## config.mk

```make
export PLATFORM = asap7
export DESIGN_NAME = instr_fetch_queue
export DESIGN_NICKNAME = d
export VERILOG_FILES = /design/src/rtl/proc_pkg.sv /design/src/rtl/ifq_fifo.sv /design/src/rtl/instr_fetch_queue.sv
export SDC_FILE = /design/constraint.sdc
export NUM_CORES = 1
export LEC_CHECK = 0
export BUFFER_PORTS_ARGS = -buffer_cell BUFx2_ASAP7_75t_R
export CORE_MARGIN = 1.2
export CORE_UTILIZATION = 44
export CORNER = BC
export DETAILED_ROUTE_END_ITERATION = 10
export SYNTH_ARGS = -nofsm -noshare
export SYNTH_HDL_FRONTEND = slang
export SYNTH_SLANG_ARGS = --single-unit
```

## constraint.sdc

```tcl
# times in ps, capacitances in fF
create_clock -name clk -period 300 [get_ports clk]
set_input_delay 30 -clock clk [delete_from_list [all_inputs] [get_ports clk]]
set_output_delay 30 -clock clk [all_outputs]
set_load 3 [all_outputs]
```

## src/rtl/proc_pkg.sv

```systemverilog
// Shared types and constants for the instruction prefetch queue.
// Holds the FIFO entry layout and the fetch-word geometry used by the parent and the FIFO.
package proc_pkg;

    typedef struct packed {
        logic [31:0] pc;
        logic [31:0] instr;
        logic        err;
    } ifq_entry_t;

    localparam logic [31:0] NOP_INSTR  = 32'h0000_0013;
    localparam int unsigned WORD_BYTES = 4;

    function automatic logic [31:0] word_align(input logic [31:0] addr);
        return addr & ~32'h0000_0003;
    endfunction

endpackage

```

## src/rtl/ifq_fifo.sv

```systemverilog
// Synchronous FIFO of ifq_entry_t with a flush input.
// Occupancy is tracked with a counter, so full and empty never depend on pointer equality.
module ifq_fifo
    import proc_pkg::*;
#(
    parameter int unsigned DEPTH = 4,
    localparam int unsigned PW   = $clog2(DEPTH),
    localparam int unsigned CW   = $clog2(DEPTH + 1)
) (
    input  logic            clk,
    input  logic            rst,
    input  logic            push,
    input  logic            pop,
    input  logic            clear,
    input  ifq_entry_t      wdata,
    output ifq_entry_t      rdata,
    output logic            full,
    output logic            empty,
    output logic [CW-1:0]   count
);

    ifq_entry_t    mem_q [DEPTH];
    logic [PW-1:0] wr_ptr_q, wr_ptr_d;
    logic [PW-1:0] rd_ptr_q, rd_ptr_d;
    logic [CW-1:0] count_q, count_d;

    always_comb begin
        wr_ptr_d = wr_ptr_q;
        rd_ptr_d = rd_ptr_q;
        count_d  = count_q;
        if (clear) begin
            wr_ptr_d = '0;
            rd_ptr_d = '0;
            count_d  = '0;
        end else begin
            if (push) wr_ptr_d = wr_ptr_q + PW'(1);
            if (pop)  rd_ptr_d = rd_ptr_q + PW'(1);
            count_d = count_q + CW'(push) - CW'(pop);
        end
    end

    always_ff @(posedge clk or posedge rst) begin
        if (rst) begin
            wr_ptr_q <= '0;
            rd_ptr_q <= '0;
            count_q  <= '0;
        end else begin
            wr_ptr_q <= wr_ptr_d;
            rd_ptr_q <= rd_ptr_d;
            count_q  <= count_d;
        end
    end

    // Storage needs no reset; only slots covered by count are ever read out.
    always_ff @(posedge clk) begin
        if (push && !clear) mem_q[wr_ptr_q] <= wdata;
    end

    assign rdata = mem_q[rd_ptr_q];
    assign count = count_q;
    assign empty = (count_q == '0);
    assign full  = (count_q == CW'(DEPTH));

endmodule

```

## src/rtl/instr_fetch_queue.sv

```systemverilog
// Decoupled instruction prefetch queue: issues imem requests, buffers tagged responses, flushes on redirect.
// Define IFQ_BYPASS_EN to present a response directly on the outputs when the FIFO is empty.
module instr_fetch_queue
    import proc_pkg::*;
#(
    parameter int unsigned DEPTH           = 4,
    parameter int unsigned MAX_OUTSTANDING = 2,
    parameter logic [31:0] RESET_PC        = 32'h0000_0000
) (
    input  logic        clk,
    input  logic        rst,
    input  logic        redirect_valid,
    input  logic [31:0] redirect_addr,
    input  logic        pop,
    output logic        instr_valid,
    output logic [31:0] instr,
    output logic [31:0] pc,
    output logic        err,
    output logic        imem_req,
    output logic [31:0] imem_addr,
    input  logic        imem_gnt,
    input  logic        imem_rvalid,
    input  logic [31:0] imem_rdata,
    input  logic        imem_err
);

    localparam int unsigned CW = $clog2(DEPTH + 1);

    logic [CW-1:0] outstanding_q, outstanding_d;
    logic [CW-1:0] discard_q, discard_d;
    logic [31:0]   fetch_pc_q, fetch_pc_d;
    logic [31:0]   push_pc_q, push_pc_d;

    logic          fifo_push, fifo_pop, fifo_full, fifo_empty;
    logic [CW-1:0] fifo_count;
    ifq_entry_t    fifo_wdata, fifo_rdata;
    logic [CW:0]   occupancy;
    logic          grant, rsp_keep, bypass;

    // Reserving FIFO space for every outstanding request is what makes overflow impossible.
    assign occupancy = {1'b0, fifo_count} + {1'b0, outstanding_q};
    assign imem_req  = !rst && !redirect_valid && (occupancy < (CW + 1)'(DEPTH))
                       && (outstanding_q < CW'(MAX_OUTSTANDING));
    assign imem_addr = fetch_pc_q;
    assign grant     = imem_req && imem_gnt;
    assign rsp_keep  = imem_rvalid && (discard_q == '0) && !redirect_valid;

`ifdef IFQ_BYPASS_EN
    assign bypass = rsp_keep && fifo_empty;
`else
    assign bypass = 1'b0;
`endif

    assign fifo_wdata = '{pc: push_pc_q, instr: imem_rdata, err: imem_err};
    assign fifo_push  = rsp_keep && !(bypass && pop);
    assign fifo_pop   = pop && !fifo_empty && !redirect_valid && !bypass;

    ifq_fifo #(.DEPTH(DEPTH)) u_fifo (
        .clk   (clk),
        .rst   (rst),
        .push  (fifo_push),
        .pop   (fifo_pop),
        .clear (redirect_valid),
        .wdata (fifo_wdata),
        .rdata (fifo_rdata),
        .full  (fifo_full),
        .empty (fifo_empty),
        .count (fifo_count)
    );

    always_comb begin
        instr_valid = 1'b0;
        instr       = NOP_INSTR;
        pc          = push_pc_q;
        err         = 1'b0;
        if (bypass) begin
            instr_valid = 1'b1;
            instr       = imem_rdata;
            err         = imem_err;
        end else if (!fifo_empty) begin
            instr_valid = 1'b1;
            instr       = fifo_rdata.instr;
            pc          = fifo_rdata.pc;
            err         = fifo_rdata.err;
        end
    end

    // A redirect turns every request still in flight into one to drop, except a response landing now.
    always_comb begin
        outstanding_d = outstanding_q + CW'(grant) - CW'(imem_rvalid);
        discard_d     = discard_q;
        fetch_pc_d    = fetch_pc_q;
        push_pc_d     = push_pc_q;
        if (redirect_valid) begin
            discard_d  = outstanding_q - CW'(imem_rvalid);
            fetch_pc_d = word_align(redirect_addr);
            push_pc_d  = word_align(redirect_addr);
        end else begin
            if (grant) fetch_pc_d = fetch_pc_q + 32'(WORD_BYTES);
            if (imem_rvalid) begin
                if (discard_q != '0) discard_d = discard_q - CW'(1);
                else                 push_pc_d = push_pc_q + 32'(WORD_BYTES);
            end
        end
    end

    always_ff @(posedge clk or posedge rst) begin
        if (rst) begin
            outstanding_q <= '0;
            discard_q     <= '0;
            fetch_pc_q    <= RESET_PC;
            push_pc_q     <= RESET_PC;
        end else begin
            outstanding_q <= outstanding_d;
            discard_q     <= discard_d;
            fetch_pc_q    <= fetch_pc_d;
            push_pc_q     <= push_pc_d;
        end
    end

    a_no_overflow: assert property (@(posedge clk) disable iff (rst) !(fifo_push && fifo_full));

endmodule

```

==> Word level (Yosys, flattened, before mapping) <==
Memory sizes are Yosys's and may differ from the RTL's.
Index checks and enable logic that the tools add are counted.
{ "totals": {"ff_bits": 77, "mem_bits_rw": 260, "inputBits": 71, "word_cells": 63, "mem_count": 1} }
{ "op_classes": {"n_addsub": 11, "magnitude_cmp": 2, "n_eq_ne": 1, "mux": 19, "n_reduce_logical": 22} }
{ "memory_table": {"columns": ["name", "depth", "word_bits", "rd", "rd_clocked_by_memory_dff", "write_ports", "line_no", "text"], "rows": [
  ["u_fifo.mem_q", 4, 65, 1, 0, 1, "ifq_fifo.sv:22", "ifq_entry_t mem_q [DEPTH];"]
]} }
{ "ops": {"columns": ["cell", "count"], "rows": [
  ["32-bit two-way mux", 7],
  ["32-bit by 3-bit adder with 32-bit output, second input constant", 2],
  ["3-bit two-way mux", 4],
  ["2-bit nonzero test", 5],
  ["1-bit logical AND", 9],
  ["3-bit by 1-bit subtractor with 3-bit output", 3],
  ["2-bit two-way mux", 4],
  ["3-bit by 1-bit adder with 3-bit output", 2],
  ["3-bit zero test", 2],
  ["2-bit by 1-bit adder with 2-bit output, second input constant", 2],
  ["3-bit by 3-bit adder with 4-bit output", 1],
  ["4-bit by 3-bit less-than comparator with 1-bit output, second input constant", 1],
  ["1-bit two-way mux", 4],
  ["2-bit AND reduction", 2],
  ["1-bit zero test", 3],
  ["3-bit by 2-bit less-than comparator with 1-bit output, second input constant", 1],
  ["3-bit nonzero test", 1],
  ["3-bit by 1-bit subtractor with 3-bit output, second input constant", 1],
  ["2-bit != test, second input constant", 1]
]} }

==> Logic depth before layout (Yosys ltp) <==
Gate-level depths: netlist of the first run.
{ "logic_depth": {"word_depth": 7, "depth_mapped": 10, "depth_no_buf": 8} }

==> Cells and area by module <==
A second synthesis of the first run with hierarchy kept.
{ "unflattened": {"hier_cells": 2171, "area_unflattened_um2": 266.129} }
{ "modules_own_cells": {"columns": ["mod", "n_inst", "cells_per_inst", "area_each_um2", "seq_area_each_um2"], "rows": [
  ["ifq_fifo", 1, 1595, 194.220, 78.470],
  ["instr_fetch_queue", 1, 576, 71.909, 25.019]
]} }

==> Worst setup path before layout of the first run <==
OpenSTA, ideal clock, no wires.
{ "synth_timing": {"kind": "register to register", "start": "register outstanding_q[1]", "end": "register outstanding_q[2]", "setup_ps": 14.7, "arrival_ps": 244.6, "required_time_ps": 285.3, "path_slack_ps": 40.7, "stages_incl_launch_ff": 10, "n_path_buf": 2, "period_less_slack_ps": 259.3, "path_cell_list": "DFFASRHQNx1 BUFx2 AO211x2 AND4x1 BUFx2 XNOR2x2 NOR2x1 FAx1 XNOR2x2 XNOR2x2"} }
{ "synth_via": {"elab_chain_cells": 7, "elab_cells_between_ends": 8, "cone_classes": "3 x add/sub; 2 x order compare; 3 x reduce/logical"} }
{ "synth_rtl": {"columns": ["element", "line_no", "text"], "rows": [
  ["from (decl)", "instr_fetch_queue.sv:29", "logic [CW-1:0] outstanding_q, outstanding_d;"],
  ["from (signal assigned)", "instr_fetch_queue.sv:114", "outstanding_q <= outstanding_d;"],
  ["3-bit by 3-bit adder with 4-bit output", "instr_fetch_queue.sv:41", "assign occupancy = {1'b0, fifo_count} + {1'b0, outstanding_q};"],
  ["4-bit by 3-bit less-than comparator with 1-bit output", "instr_fetch_queue.sv:42", "assign imem_req = !rst && !redirect_valid && (occupancy < (CW + 1)'(DEPTH))"],
  ["1-bit logical AND", "instr_fetch_queue.sv:42", null],
  ["1-bit logical AND", "instr_fetch_queue.sv:43", "&& (outstanding_q < CW'(MAX_OUTSTANDING));"],
  ["1-bit logical AND", "instr_fetch_queue.sv:45", "assign grant = imem_req && imem_gnt;"],
  ["3-bit by 1-bit adder with 3-bit output *", "instr_fetch_queue.sv:90", "outstanding_d = outstanding_q + CW'(grant) - CW'(imem_rvalid);"],
  ["3-bit by 1-bit subtractor with 3-bit output *", "instr_fetch_queue.sv:90", null],
  ["net outstanding_d[2]", "instr_fetch_queue.sv:29", null]
]} }
Mark *: on every way through the listed nets, which the timed path passes. The rest lies on a longest branch.
A chain may end at the register's enable or synchronous reset.

==> Final worst setup path of the first run <==
{ "layout_timing": {"start": "register u_fifo.rd_ptr_q[1]", "end": "output port instr[1]"} }
{ "layout_via": {"elab_chain_cells": 2} }
{ "layout_rtl": {"columns": ["element", "line_no", "text"], "rows": [
  ["from (decl)", "ifq_fifo.sv:24", "logic [PW-1:0] rd_ptr_q, rd_ptr_d;"],
  ["from (signal assigned)", "ifq_fifo.sv:49", "rd_ptr_q <= rd_ptr_d;"],
  ["memory 4 x 65 bit", null, null],
  ["32-bit two-way mux", "instr_fetch_queue.sv:80", "end else if (!fifo_empty) begin"],
  ["to (decl)", "instr_fetch_queue.sv:16", "output logic [31:0] instr,"]
]} }
Every way passes these cells.

==> results of run 1 <==
[worst max-delay path, stage by stage (launching register included)]
cell and delay (ps):
DFFASRHQNx1_ASAP7_75t_R 49, BUFx12_ASAP7_75t_R 25, BUFx8_ASAP7_75t_R 34, NAND2x1_ASAP7_75t_R 7, OA211x2_ASAP7_75t_R 25, OR3x1_ASAP7_75t_R 23, BUFx2_ASAP7_75t_R 19
[final cells by class]
cell class	count	area [um^2]
Fill cell	2780	257
Sequential cell	325	101
Tie cell	77	3.37
Inverter	174	7.64
Clock inverter	5	0.612
Timing Repair Buffer	410	34.4
Tap cell	170	4.96
Multi-Input combinational cell	1176	118
Clock buffer	26	6.74
[cells by family after synthesis]
| kind of cell | after synthesis | synth area share [%] |
|---|---|---|
| AO/OA/AOI/OAI | 585 | 26.0 |
| XOR/XNOR | 34 | 2.29 |
| adder cells (fa/ha/maj) | 2 | 0.170 |
| buffers and inverters | 343 | 8.47 |
| flip-flops | 325 | 42.2 |
| other | 2 | 0.0365 |
| AND/OR/NAND/NOR | 555 | 20.8 |
[layout by cell type, fill, tap and decap left out, types with 4 or more instances in the layout]
master,Yosys,layout
TIEHIx1_ASAP7_75t_R,1,73
NOR2x1_ASAP7_75t_R,78,78
AND3x1_ASAP7_75t_R,16,14
DFFASRHQNx1_ASAP7_75t_R,73,73
AND2x2_ASAP7_75t_R,208,208
OAI21x1_ASAP7_75t_R,22,22
TIELOx1_ASAP7_75t_R,1,4
AND4x1_ASAP7_75t_R,6,6
AO31x2_ASAP7_75t_R,8,8
NAND2x1_ASAP7_75t_R,147,146
OR5x1_ASAP7_75t_R,13,13
BUFx6f_ASAP7_75t_R,2,17
BUFx8_ASAP7_75t_R,0,10
OR2x2_ASAP7_75t_R,16,16
OA211x2_ASAP7_75t_R,130,130
AOI21x1_ASAP7_75t_R,117,117
AND5x1_ASAP7_75t_R,4,4
INVx1_ASAP7_75t_R,174,173
BUFx3_ASAP7_75t_R,12,51
OR4x1_ASAP7_75t_R,22,22
BUFx16f_ASAP7_75t_R,0,20
AO21x1_ASAP7_75t_R,218,218
AO32x1_ASAP7_75t_R,10,10
BUFx2_ASAP7_75t_R,154,329
OR3x1_ASAP7_75t_R,40,38
XOR2x2_ASAP7_75t_R,10,10
DFFHQNx1_ASAP7_75t_R,252,252
AO221x1_ASAP7_75t_R,6,6
OA21x2_ASAP7_75t_R,68,68
XNOR2x2_ASAP7_75t_R,22,22
[metal layers]
metal  vias to the layer above  global-route usage (%)  share of wire, %
M1                        6721                       -                 -
M2                        9698                    23.4                42
M3                         882                    19.3                48
M4                          89                    2.05               8.4
M5                           0                    1.28               1.9
M6                           0                       0                 0
M7                           -                       0                 0
[registers in the layout, summed over array words and instances (netlist names)]
name / flops
outstanding_q: 3
push_pc_q: 30
u_fifo.mem_q: 252
u_fifo.rd_ptr_q: 2
imem_addr: 30
discard_q: 3
u_fifo.wr_ptr_q: 2
u_fifo.count: 3
[worst max path at each step]
| stage | start | endpoint | slack, ps | cells after the start |
|---|---|---|---|---|
| 2_1_floorplan | outstanding_q[1] | outstanding_q[2] | 41 | 9 |
| 3_3_place_gp | outstanding_q[1] | outstanding_q[2] | 53 | 7 |
| 3_5_place_dp | imem_addr[5] | imem_addr[18] | 51 | 6 |
| 4_1_cts | u_fifo.rd_ptr_q[0] | pc[2] | 2 | 9 |
| 5_1_grt | u_fifo.rd_ptr_q[0] | instr[1] | -0.07 | 6 |
| 6_report | u_fifo.rd_ptr_q[1] | instr[1] | 3 | 6 |
[where the power goes]
part / internal, W / leakage [nW] / switching, W
sequential: 0.00225 / 45.3 / 0.000323
clock: 0.000633 / 6.90 / 0.000587
combinational: 0.00165 / 130 / 0.00146
total: 0.00453 / 182 / 0.00237
[timing repair]
action,4_1_cts,5_1_grt
endpoints found under the hold margin,206,1
setup endpoints to repair,53,35
hold buffers,177,1
cloned,4,6
pin swaps,0,4
gates resized for setup,14,23
setup buffers,5,2
[per-stage QoR]
step | utilization (%) | total power [W] | setup TNS (ps) | instances
after floorplan | - | 0.00490 | 0 | 1921
after global placement | 47.3 | 0.00547 | 0 | 2137
after detailed placement | 47.3 | 0.00549 | 0 | 2137
after CTS | 51.5 | 0.00685 | 0 | 2354
after global routing | 51.9 | 0.00712 | -0.137 | 2363
final | 51.9 | 0.00690 | 0 | 2363
[Yosys cell counts (all sizes together), types with 2 or more instances]
library cell,count
AND2,208
AND3,16
AND4,6
AND5,4
AO21,218
AO22,2
AO221,6
AO31,8
AO32,10
AOI21,117
AOI211,2
BUF,169
DFFASRHQN,73
DFFHQN,252
FA,2
INV,174
NAND2,147
NOR2,78
NOR3,3
OA21,68
OA211,130
OAI21,22
OR2,16
OR3,41
OR4,22
OR5,13
XNOR2,24
XOR2,10
==> run summary, run 1 <==
The flow ran to the end, and the final reports show no timing, DRC or antenna violations. The number of max-cap violations came out at 0. Synthesis produced a netlist whose cell count is 1846. Based on the critical path, the design can be clocked at up to 3370 MHz. The antenna diode count is 0. The count of endpoints failing hold in the final timing report is 0. The worst-case setup margin in the final layout is 3.01 ps. OpenSTA, run right after detailed placement, puts the worst setup slack at 51.3 ps. The count of nets left with antenna violations once routing finished came out at 0.

The biggest area consumer among synthesized cells is DFFHQNx1_ASAP7_75t_R. In this run the worst hold path is classified as primary input to register. Setup repair after global routing could not meet its margin everywhere.

STA classifies the critical path startpoint as a register. The worst min-delay path startpoint is imem_rdata[15]. The number of ports placed on the die boundary is 170. The tightest slew margin relative to the limit came out at 41.6%. The die width came out at 25.7 um. The overflow left after global routing is 0.

The share of synthesized area in the top cell type comes to 30.7%. The cell depth of the worst flop-to-flop path is 6. The detail-routed via count per cell came out at 7.36.

The tree built by TritonCTS fans out to 325 sinks. The detailed-routing wirelength on M2 came out at 2.30 mm. Summing over every cut layer, the via total after detailed routing is 17400. From synthesis to final layout, the design area changed by 15.7%. Summed over all cells, the static leakage comes to 182 nW.

The commonest register cell after synthesis is DFFHQNx1_ASAP7_75t_R. The final clock period utilization by the worst path is 99.0%. Counting the buffers created by CTS gives 19. The CTS clock-pin slew for the worst setup and hold paths is 14 ps. The overall track demand over capacity in global routing came out at 9.47%. By area the synthesized netlist is led by DFFHQNx1_ASAP7_75t_R, DFFASRHQNx1_ASAP7_75t_R, AO21x1_ASAP7_75t_R. The count of pins over their slew limit came to 0. The clock reaches the later pin of the worst-skew pair after 67 ps.

Of the cells placed in the final design, the portion with a size suffix greater than 1 is 41.6%. Along the worst hold path, the cell count comes to 4. Entering global routing, the biggest net connects 63 pins. The ratio of total power to cell area came out at 24900 nW/um^2. In this run, the number of DRC markers left after iteration 0 of detailed routing was 359. The number of placement rows came out at 85. For hold timing, the worst endpoint is u_fifo.mem_q[2][16]. The net count of the finished layout came out at 2256. The number of buffers inserted by port buffering came out at 163.

The half-perimeter wire length of the detailed placement result came out at 3.34 mm. The mean cell area of the mapped netlist is 0.130 um^2. The maximum VDD drop is 6.73 mV. The CTS root buffer is BUFx8_ASAP7_75t_R. The final clock skew came out at 6.10 ps. The final wirelength came out at 5.46 mm. The die covers 662 um^2. The summed area of non-filler cells in the final layout came out at 277 um^2. The fraction of the yosys area taken by sequential cells is 42.2%.

Setup violations remaining at the end of the flow were counted as 0. The worst setup path is of the register to primary output kind. In the routed design, unresolved DRC markers number 0. The via count of the first global-routing pass came out at 15900. For this run, asynchronously set or reset flops after synthesis account for 22.5%. In this run the critical register-to-register path is captured at imem_addr[18]. Data on the critical path arrives at its endpoint at 267 ps. Dividing the detail-routed wire length by the instance count gives 2.31 um.

The setup slack on the worst flop-to-flop path is 44 ps. For this run, the number of Yosys warnings is 1. The maximum buffer depth of the clock tree is 3. The effective utilization at floorplan came out at 44.8%. At the pin with the least slew margin, the transition time is 187 ps. The post-synthesis register bit count came out at 325. The last weighted congestion value of the routability-driven placer came out at 0.549. The smallest hold slack came out at 2.42 ps. The die outline height came out at 25.7 um.

The wire length of the first global-routing pass came out at 8.31 mm. In the detailed route, the total length drawn on M4 is 457 um. After detailed placement, the total cell area comes to 253 um^2.

Detailed routing placed a total of 2.60 mm of wire on M3. The number of search-and-repair iterations in the first detailed-routing pass came out at 4. Along the worst path, the maximum fanout reaches 28.

The cell area that synthesis handed to floorplanning was 240 um^2. The placeable core region is 534 um^2. The CTS tree is built. The number of H-tree levels came out at 1. STA classifies the critical path endpoint as a primary output.

After layout, the minimum clock period comes to 297 ps. The start of the worst register-to-register path is imem_addr[5]. Data on the critical path is required at its endpoint by 270 ps.

The number of different library cells used by synthesis comes to 38.
Power figures use the tool's default switching activity.
==> run 2: changes to the inputs <==
--- a/config.mk
+++ b/config.mk
@@ -6,10 +6,11 @@
 export NUM_CORES = 1
 export LEC_CHECK = 0
 export BUFFER_PORTS_ARGS = -buffer_cell BUFx2_ASAP7_75t_R
-export CORE_MARGIN = 1.2
 export CORE_UTILIZATION = 44
 export CORNER = BC
 export DETAILED_ROUTE_END_ITERATION = 10
+export HOLD_SLACK_MARGIN = 5.0
+export PLACE_DENSITY = 0.66
 export SYNTH_ARGS = -nofsm -noshare
 export SYNTH_HDL_FRONTEND = slang
 export SYNTH_SLANG_ARGS = --single-unit
==> constraint.sdc (replaced) <==
# times in ps, capacitances in fF
create_clock -name clk -period 270 [get_ports clk]
set_input_delay 27 -clock clk [delete_from_list [all_inputs] [get_ports clk]]
set_output_delay 27 -clock clk [all_outputs]
set_load 3 [all_outputs]
==> run 2 against run 1 <==
Net effect: count of clock-buffer cells in the layout unchanged; via count up 3.6%; the flow now finishes with violations (negative setup slack); first-iteration DRC count down 19%; routed wire length up 1.8%.
==> run summary, run 2 (synthesis gave the netlist of run 1 again) <==
The core occupancy in the finished layout was 54.2% (+2.3 points). The number of fill cells is 2681 (-3.6%). For this design, the slowest cell found on the critical path is DFFASRHQNx1_ASAP7_75t_R. The effective utilization at floorplan is 44.3% (-0.52 points). The time the final worst path needs with I/O delays and setup is 288 ps. The summed area of non-filler cells in the final layout is 293 um^2 (+5.7%). The M4 track demand over resource in global routing came to 2.01% (-0.036 points).

The data required time of the critical path came out at 243 ps (-27 ps). The cell depth of the worst flop-to-flop path came to 6 (unchanged). The share of cells above drive strength 1 came out at 45.7% (+4.1 points). The die width is 25.3 um (-1.6%). The number of design rule violations left after detail routing is 0 (unchanged). The setup violation total in the final timing report is 62 (+62). Walking the worst path, the cells encountered are BUFx6f > INVx1 > BUFx12 > AO21x1 > OA211x2 > AOI21x1 > BUFx3. The M3 demand-to-capacity share in global routing came out at 20.9% (+1.7 points).

Derived from the worst setup path, the maximum achievable clock frequency is 3470 MHz. The final wirelength came out at 5.55 mm (+1.8%). The half-perimeter wire length of the detailed placement result came out at 3.31 mm (-0.89%). The flip-flop count of the largest register, all copies and words added was 252 (unchanged). STA classifies the critical path startpoint as a register. The antenna diode count is 0 (unchanged). The number of placement rows is 86 (+1.2%). The average wire length per cell after detail routing came out at 2.23 um (-3.3%). The sum of internal, switching and leakage power is 0.00823 W (+19%). The area of combinational cells with multiple inputs came out at 120 um^2 (+1.2%). The share of total power in sequential cells came out at 34.7% (-2.5 points). The CTS tree is built. M2 is the most crowded layer. The instance area after placement is 255 um^2 (+0.98%). The number of search-and-repair iterations in the first detailed-routing pass came out at 4 (unchanged). Of the available clock period, the critical path in the final layout requires 107%. The critical path is of the register to primary output type.

In this run the critical register-to-register path is captured at imem_addr[21]. The largest net degree at the start of global routing is 65 (+3.2%). The total clock buffers created by CTS is 19 (unchanged). The maximum buffer depth of the clock tree came out at 3 (unchanged). The internal power component is 0.00545 W (+20%). The CTS clock-pin slew for the worst setup and hold paths is 18 ps (+4 ps). The worst-margin pin slew is 122 ps (-65.1 ps). The die outline height came to 25.3 um (-1.6%). The detailed-routing wirelength on M2 is 2.21 mm (-3.8%).

The worst-case setup margin in the final layout came to -18.0 ps (-21.0 ps). The leakage component of the power came out at 200 nW (+9.9%). The number of H-tree levels is 1 (unchanged). The count of endpoints failing hold in the final timing report is 0 (unchanged). The overall track demand over capacity in global routing came out at 10.1% (+0.58 points). The library cell used most frequently in the layout, excluding fill and tap cells, is BUFx2_ASAP7_75t_R.

STA classifies the critical path endpoint as a primary output. The combinational share of power came out at 46.5% (+1.4 points). The M4 layer wire length in the routed design came out at 534 um (+17%). The last weighted congestion value of the routability-driven placer came out at 0.548 (-0.13%). The number of DRC markers after the initial detailed-route iteration is 291 (-19%). The count of pins over their slew limit is 0 (unchanged). The net count of the finished layout came to 2375 (+5.3%). The detail-routed via count per cell came out at 7.25 (-1.5%). The number of ports placed on the die boundary came out at 170 (unchanged).

The largest stage delay on the critical path is 43 ps (-6 ps). The M2 global-route usage came to 24.4% (+0.97 points). The power spent charging and discharging nets came out at 0.00278 W (+17%). The checks that failed: negative setup slack. The number of buffer and inverter stages on the critical path was 4 (+1). The tightest slew margin relative to the limit is 62.0% (+20 points). The CTS root buffer is BUFx8_ASAP7_75t_R. u_fifo.mem_q holds more flip-flops than any other register. The maximum VDD drop came out at 9.00 mV (+34%). On the critical path the largest part of the delay comes from buffers and inverters. The wire length of the first global-routing pass came out at 8.56 mm (+2.9%). The number of buffers inserted by port buffering is 163 (unchanged). The run finished, with violations left. The placeable core region is 540 um^2 (+1.2%). The fraction of power consumed by the clock network is 18.8% (+1.1 points). The largest fanout on the critical path came to 32 (+14%). The final clock skew is 6.49 ps (+0.385 ps). The layout-stage area growth over the synthesis result is 22.2%. The total number of clock tree sinks was 325 (unchanged). The overall die area came out at 642 um^2 (-3.1%). The overflow left after global routing is 0 (unchanged). The ratio of total power to cell area was 28100 nW/um^2 (+13%). The via count of the first global-routing pass came to 16800 (+5.8%).

The clock latency of the later-clocked register in the worst-skew pair is 68 ps (about the same). The number of max-cap violations is 0 (unchanged). The remaining number of nets flagged by the antenna check after routing came out at 0 (unchanged). The start of the worst register-to-register path is imem_addr[5]. Setup repair after global routing could not meet its margin everywhere. The via count is 18000 (+3.6%). In the layout the commonest cells are BUFx2_ASAP7_75t_R, DFFHQNx1_ASAP7_75t_R, AO21x1_ASAP7_75t_R. The worst min-delay path class is primary input to async pin. The length of routed M3 wiring is 2.69 mm (+3.5%). The fraction of power spent switching nets came to 33.8% (-0.52 points).

The critical path data arrival time is 261 ps (-6 ps). The area used by sequential logic in the layout came out at 101 um^2 (unchanged). The setup slack on the worst flop-to-flop path is 12 ps (-32 ps).
run 2: worst max path at each step:
stage,startpoint,end,slack (ps),cells past startpoint
floorplan,outstanding_q[1],outstanding_q[2],11,9
global placement,imem_addr[5],imem_addr[18],17,6
detailed placement,imem_addr[5],imem_addr[18],16,6
CTS,u_fifo.rd_ptr_q[0],pc[30],-12,9
global route,u_fifo.rd_ptr_q[0],pc[16],-27,9
finish,u_fifo.rd_ptr_q[0],pc[17],-18,7
run 2: power groups by stage:
stage	Combinational [W]	Clock [W]	Sequential [W]
2_1_floorplan	0.00260	0	0.00284
3_3_place_gp	0.00318	0	0.00289
3_5_place_dp	0.00320	0	0.00290
4_1_cts	0.00365	0.00156	0.00285
5_1_grt	0.00399	0.00160	0.00288
6_report	0.00383	0.00154	0.00286
run 2: metrics by stage:
step	cells	TNS, ps	hold WS, ps	setup slack, ps
2_1_floorplan	1921	0	29.3	10.7
3_3_place_gp	2162	0	34.7	17.4
3_5_place_dp	2162	0	34.9	16.4
4_1_cts	2457	-452	5.03	-12.4
5_1_grt	2486	-1082	5.33	-26.9
6_report	2486	-591	7.41	-18.0
run 2: what timing repair did:
item | 4_1_cts | 5_1_grt
hold buffers | 246 | 4
setup buffers | 7 | 19
gates cloned | 9 | 8
resized for setup | 70 | 55
endpoints found under the hold margin | 233 | 5
setup endpoints to repair | 63 | 63
pin swaps | 29 | 17
run 2: metal layers:
layer	up-vias	part of all wire, %
M7	-	0
M6	0	0
M5	0	2.1
M4	113	9.6
M3	1062	48
M2	9878	40
M1	6961	-
run 2: final cells by class:
class | instances | share of cell area (%)
clock inverter | 7 | 0.463
timing repair buffer | 529 | 16.0
sequential | 325 | 34.6
clock buffer | 26 | 2.69
tie | 77 | 1.15
multi-input combinational | 1176 | 40.8
tap | 172 | 1.71
inverter | 174 | 2.61
run 2: worst reg2reg max path, stage delays in order (launching register included):
cell and delay (ps):
DFFASRHQNx1_ASAP7_75t_R 48, OR5x1_ASAP7_75t_R 52, OR3x1_ASAP7_75t_R 55, OR5x1_ASAP7_75t_R 44, XNOR2x2_ASAP7_75t_R 20, OAI21x1_ASAP7_75t_R 8
BUFx2_ASAP7_75t_R 17
==> run 3: changes to the inputs <==
--- a/config.mk
+++ b/config.mk
@@ -6,6 +6,7 @@
 export NUM_CORES = 1
 export LEC_CHECK = 0
 export BUFFER_PORTS_ARGS = -buffer_cell BUFx2_ASAP7_75t_R
+export CORE_ASPECT_RATIO = 0.9
 export CORE_UTILIZATION = 44
 export CORNER = BC
 export DETAILED_ROUTE_END_ITERATION = 10
==> run 3 against run 2 <==
Net effect: the flow still finishes with violations (negative setup slack); count of clock-buffer cells in the layout up 3; non-clock buffer count fell by 7; sequential cell count did not move; largest power group unchanged.
==> run summary, run 3 (synthesis gave the netlist of run 1 again) <==
The run finished, with violations left. The final reports fail on negative setup slack. The final clock skew came out at 6.52 ps (+0.0291 ps). The worst hold path depth is 5. The CTS root buffer is BUFx8_ASAP7_75t_R.

The number of placement rows is 81 (-5.8%). The CTS clock-pin slew for the worst setup and hold paths was 14 ps (-4 ps). The remaining number of nets flagged by the antenna check after routing is 0 (unchanged). The final clock period utilization by the worst path is 110% (+2.8 points). The antenna diode count came out at 0 (unchanged). The wire length of the first global-routing pass came out at 8.70 mm (+1.7%).

The final wirelength was 5.70 mm (+2.7%). The tightest slew margin relative to the limit came to 59.9% (-2.1 points). The number of buffer and inverter stages on the critical path is 3 (-1). The half-perimeter wire length of the detailed placement result is 3.46 mm (+4.7%). The worst setup path is captured at a primary output. The number of fill cells was 2651 (-1.1%). The largest fanout on the critical path is 48 (+50%). The signal on the critical path passes through BUFx5 > OA211x2 > INVx1 > OA211x2 > AOI21x1 > BUFx3.

The count of pins over their slew limit is 0 (unchanged). The count of endpoints failing hold in the final timing report is 0 (unchanged). The placeable core region is 536 um^2 (-0.79%). The worst-margin pin slew is 128 ps (+6.58 ps). By startpoint and endpoint, the worst setup path is classified as register to primary output.

The leakage component of the power came out at 200 nW (-0.37%). The last weighted congestion value of the routability-driven placer is 0.558 (+1.8%). The average wire length per cell after detail routing came out at 2.31 um (+3.4%). The number of design rule violations left after detail routing is 0 (unchanged).

The die outline height is 24.1 um (-4.7%). The setup violation total in the final timing report was 63 (+1.6%). The ratio of total power to cell area came out at 28100 nW/um^2 (-0.11%). The number of max-cap violations came out at 0 (unchanged). Setup repair after global routing could not meet its margin everywhere. Counting flops per register, the top entry is u_fifo.mem_q. The overall track demand over capacity in global routing was 10.3% (+0.27 points).

The data required time of the critical path is 243 ps (about the same). The slowest stage of the critical path belongs to the cell OA211x2_ASAP7_75t_R. The via count of the first global-routing pass came out at 16700 (-0.26%). The largest stage delay on the critical path is 48 ps (+6 ps).

The number of H-tree levels came out at 1 (unchanged). The effective utilization at floorplan is 44.7% (+0.35 points). The clock latency of the later-clocked register in the worst-skew pair is 69 ps (about the same).

The achievable clock frequency came out at 3380 MHz (-2.6%). The worst-case setup margin in the final layout is -25.7 ps (-7.65 ps). The path length in cells of the critical path is 6 (-1). The number of ports placed on the die boundary came out at 170 (unchanged). The total placed cells including tap cells came out at 2154 (-0.37%). The number of buffers inserted by port buffering was 163 (unchanged). The worst min-delay path class is primary input to register. The via count is 18300 (+1.4%). Leaving out fill and tap cells, the most frequent cell in the layout is BUFx2_ASAP7_75t_R. The total clock buffers created by CTS came to 19 (unchanged). The layout-stage area growth over the synthesis result is 21.9%. The net count of the finished layout is 2369 (-0.25%).

The share of cells above drive strength 1 was 45.5% (-0.23 points). In the layout the commonest cells are BUFx2_ASAP7_75t_R, DFFHQNx1_ASAP7_75t_R, AO21x1_ASAP7_75t_R. The maximum buffer depth of the clock tree came out at 3 (unchanged).

The largest net degree at the start of global routing came to 57 (-12%). The cell depth of the worst flop-to-flop path came out at 7 (+1). The detail-routed via count per cell came out at 7.40 (+2.1%). The die width came out at 26.6 um (+5.0%).

The number of DRC markers after the initial detailed-route iteration came out at 395 (+36%). The number of search-and-repair iterations in the first detailed-routing pass came out at 4 (unchanged). The sum of internal, switching and leakage power came out at 0.00819 W (-0.42%).

The smallest hold slack is 7.97 ps (+0.556 ps). The most prevalent standard cell on the critical path is OA211x2_ASAP7_75t_R. TritonCTS built the clock tree. The overflow left after global routing came out at 0 (unchanged). The time the final worst path needs with I/O delays and setup is 296 ps (+7.65 ps). The maximum VDD drop is 11.0 mV (+22%). The critical path data arrival time is 269 ps (+8 ps). The kind of cell with the highest combined delay along the critical path is compound AO/OA/AOI/OAI gates. The count of non-filler cells in the finished layout came out at 2470 (-0.64%). STA classifies the critical path startpoint as a register. The core occupancy in the finished layout is 54.4% (+0.26 points). The total number of clock tree sinks is 325 (unchanged). The flip-flop count of the largest register, all copies and words added was 252 (unchanged). The overall die area came out at 642 um^2 (about the same). The worst setup slack after placement is 19.8 ps (+3.40 ps).
## run 3: where the power goes
group / internal [W] / switching, W
clock network: 0.000769 / 0.000674
logic: 0.00214 / 0.00175
registers: 0.00249 / 0.000360
total: 0.00541 / 0.00279
## run 3: final timing paths
| check | from | to | slack, ps |
|---|---|---|---|
| worst min register to register | u_fifo.mem_q[2][44] | u_fifo.mem_q[2][44] | 35 |
| min in group asynchronous | rst | imem_addr[6] | 17 |
| worst min-delay path | redirect_addr[30] | imem_addr[30] | 8 |
| worst max-delay path | u_fifo.rd_ptr_q[1] | pc[25] | -26 |
| max in group asynchronous | rst | imem_addr[26] | 165 |
| worst max register to register | outstanding_q[1] | imem_addr[8] | 4 |
## run 3: layout make-up
type | count | area, um^2 | area share [%]
timing repair inverter | 1 | 0.0875 | 0.0300
multi-input combinational | 1176 | 120 | 41.0
timing repair buffer | 522 | 47.1 | 16.1
sequential | 325 | 101 | 34.7
clock buffer | 29 | 7.35 | 2.52
tap | 162 | 4.72 | 1.62
inverter | 174 | 7.76 | 2.66
tie | 77 | 3.37 | 1.15
clock inverter | 4 | 0.700 | 0.240
## run 3: metrics by stage
stage	area, um^2	setup TNS, ps
3_5_place_dp	255	0
2_1_floorplan	243	0
4_1_cts	290	-573
5_1_grt	292	-1409
6_report	292	-1007
3_3_place_gp	255	0
## run 3: worst register-to-register path, delay by kind of cell (launching register included)
kind                      cells  stage delay (ps)
and+or+nand+nor               2               62
buffers and inverters         2               48
DFF                           1               69
AOI/OAI and AO/OA             2               44
xor gates and xnor gates      1               26
## run 3: routing by layer
layer / GRT usage [%] / wire (um)
M7: 0 / 0
M6: 0 / 0
M5: 1.65 / 136
M4: 2.33 / 599
M3: 21.0 / 2740
M2: 25.4 / 2220
## run 3: what timing repair did
action | 4_1_cts | 5_1_grt
gates cloned | 15 | 9
endpoints found under the setup margin | 63 | 64
hold endpoints to repair | 231 | 0
pin swaps | 39 | 8
setup buffers | 7 | 0
gates resized for setup | 151 | 17
hold buffers | 252 | 0
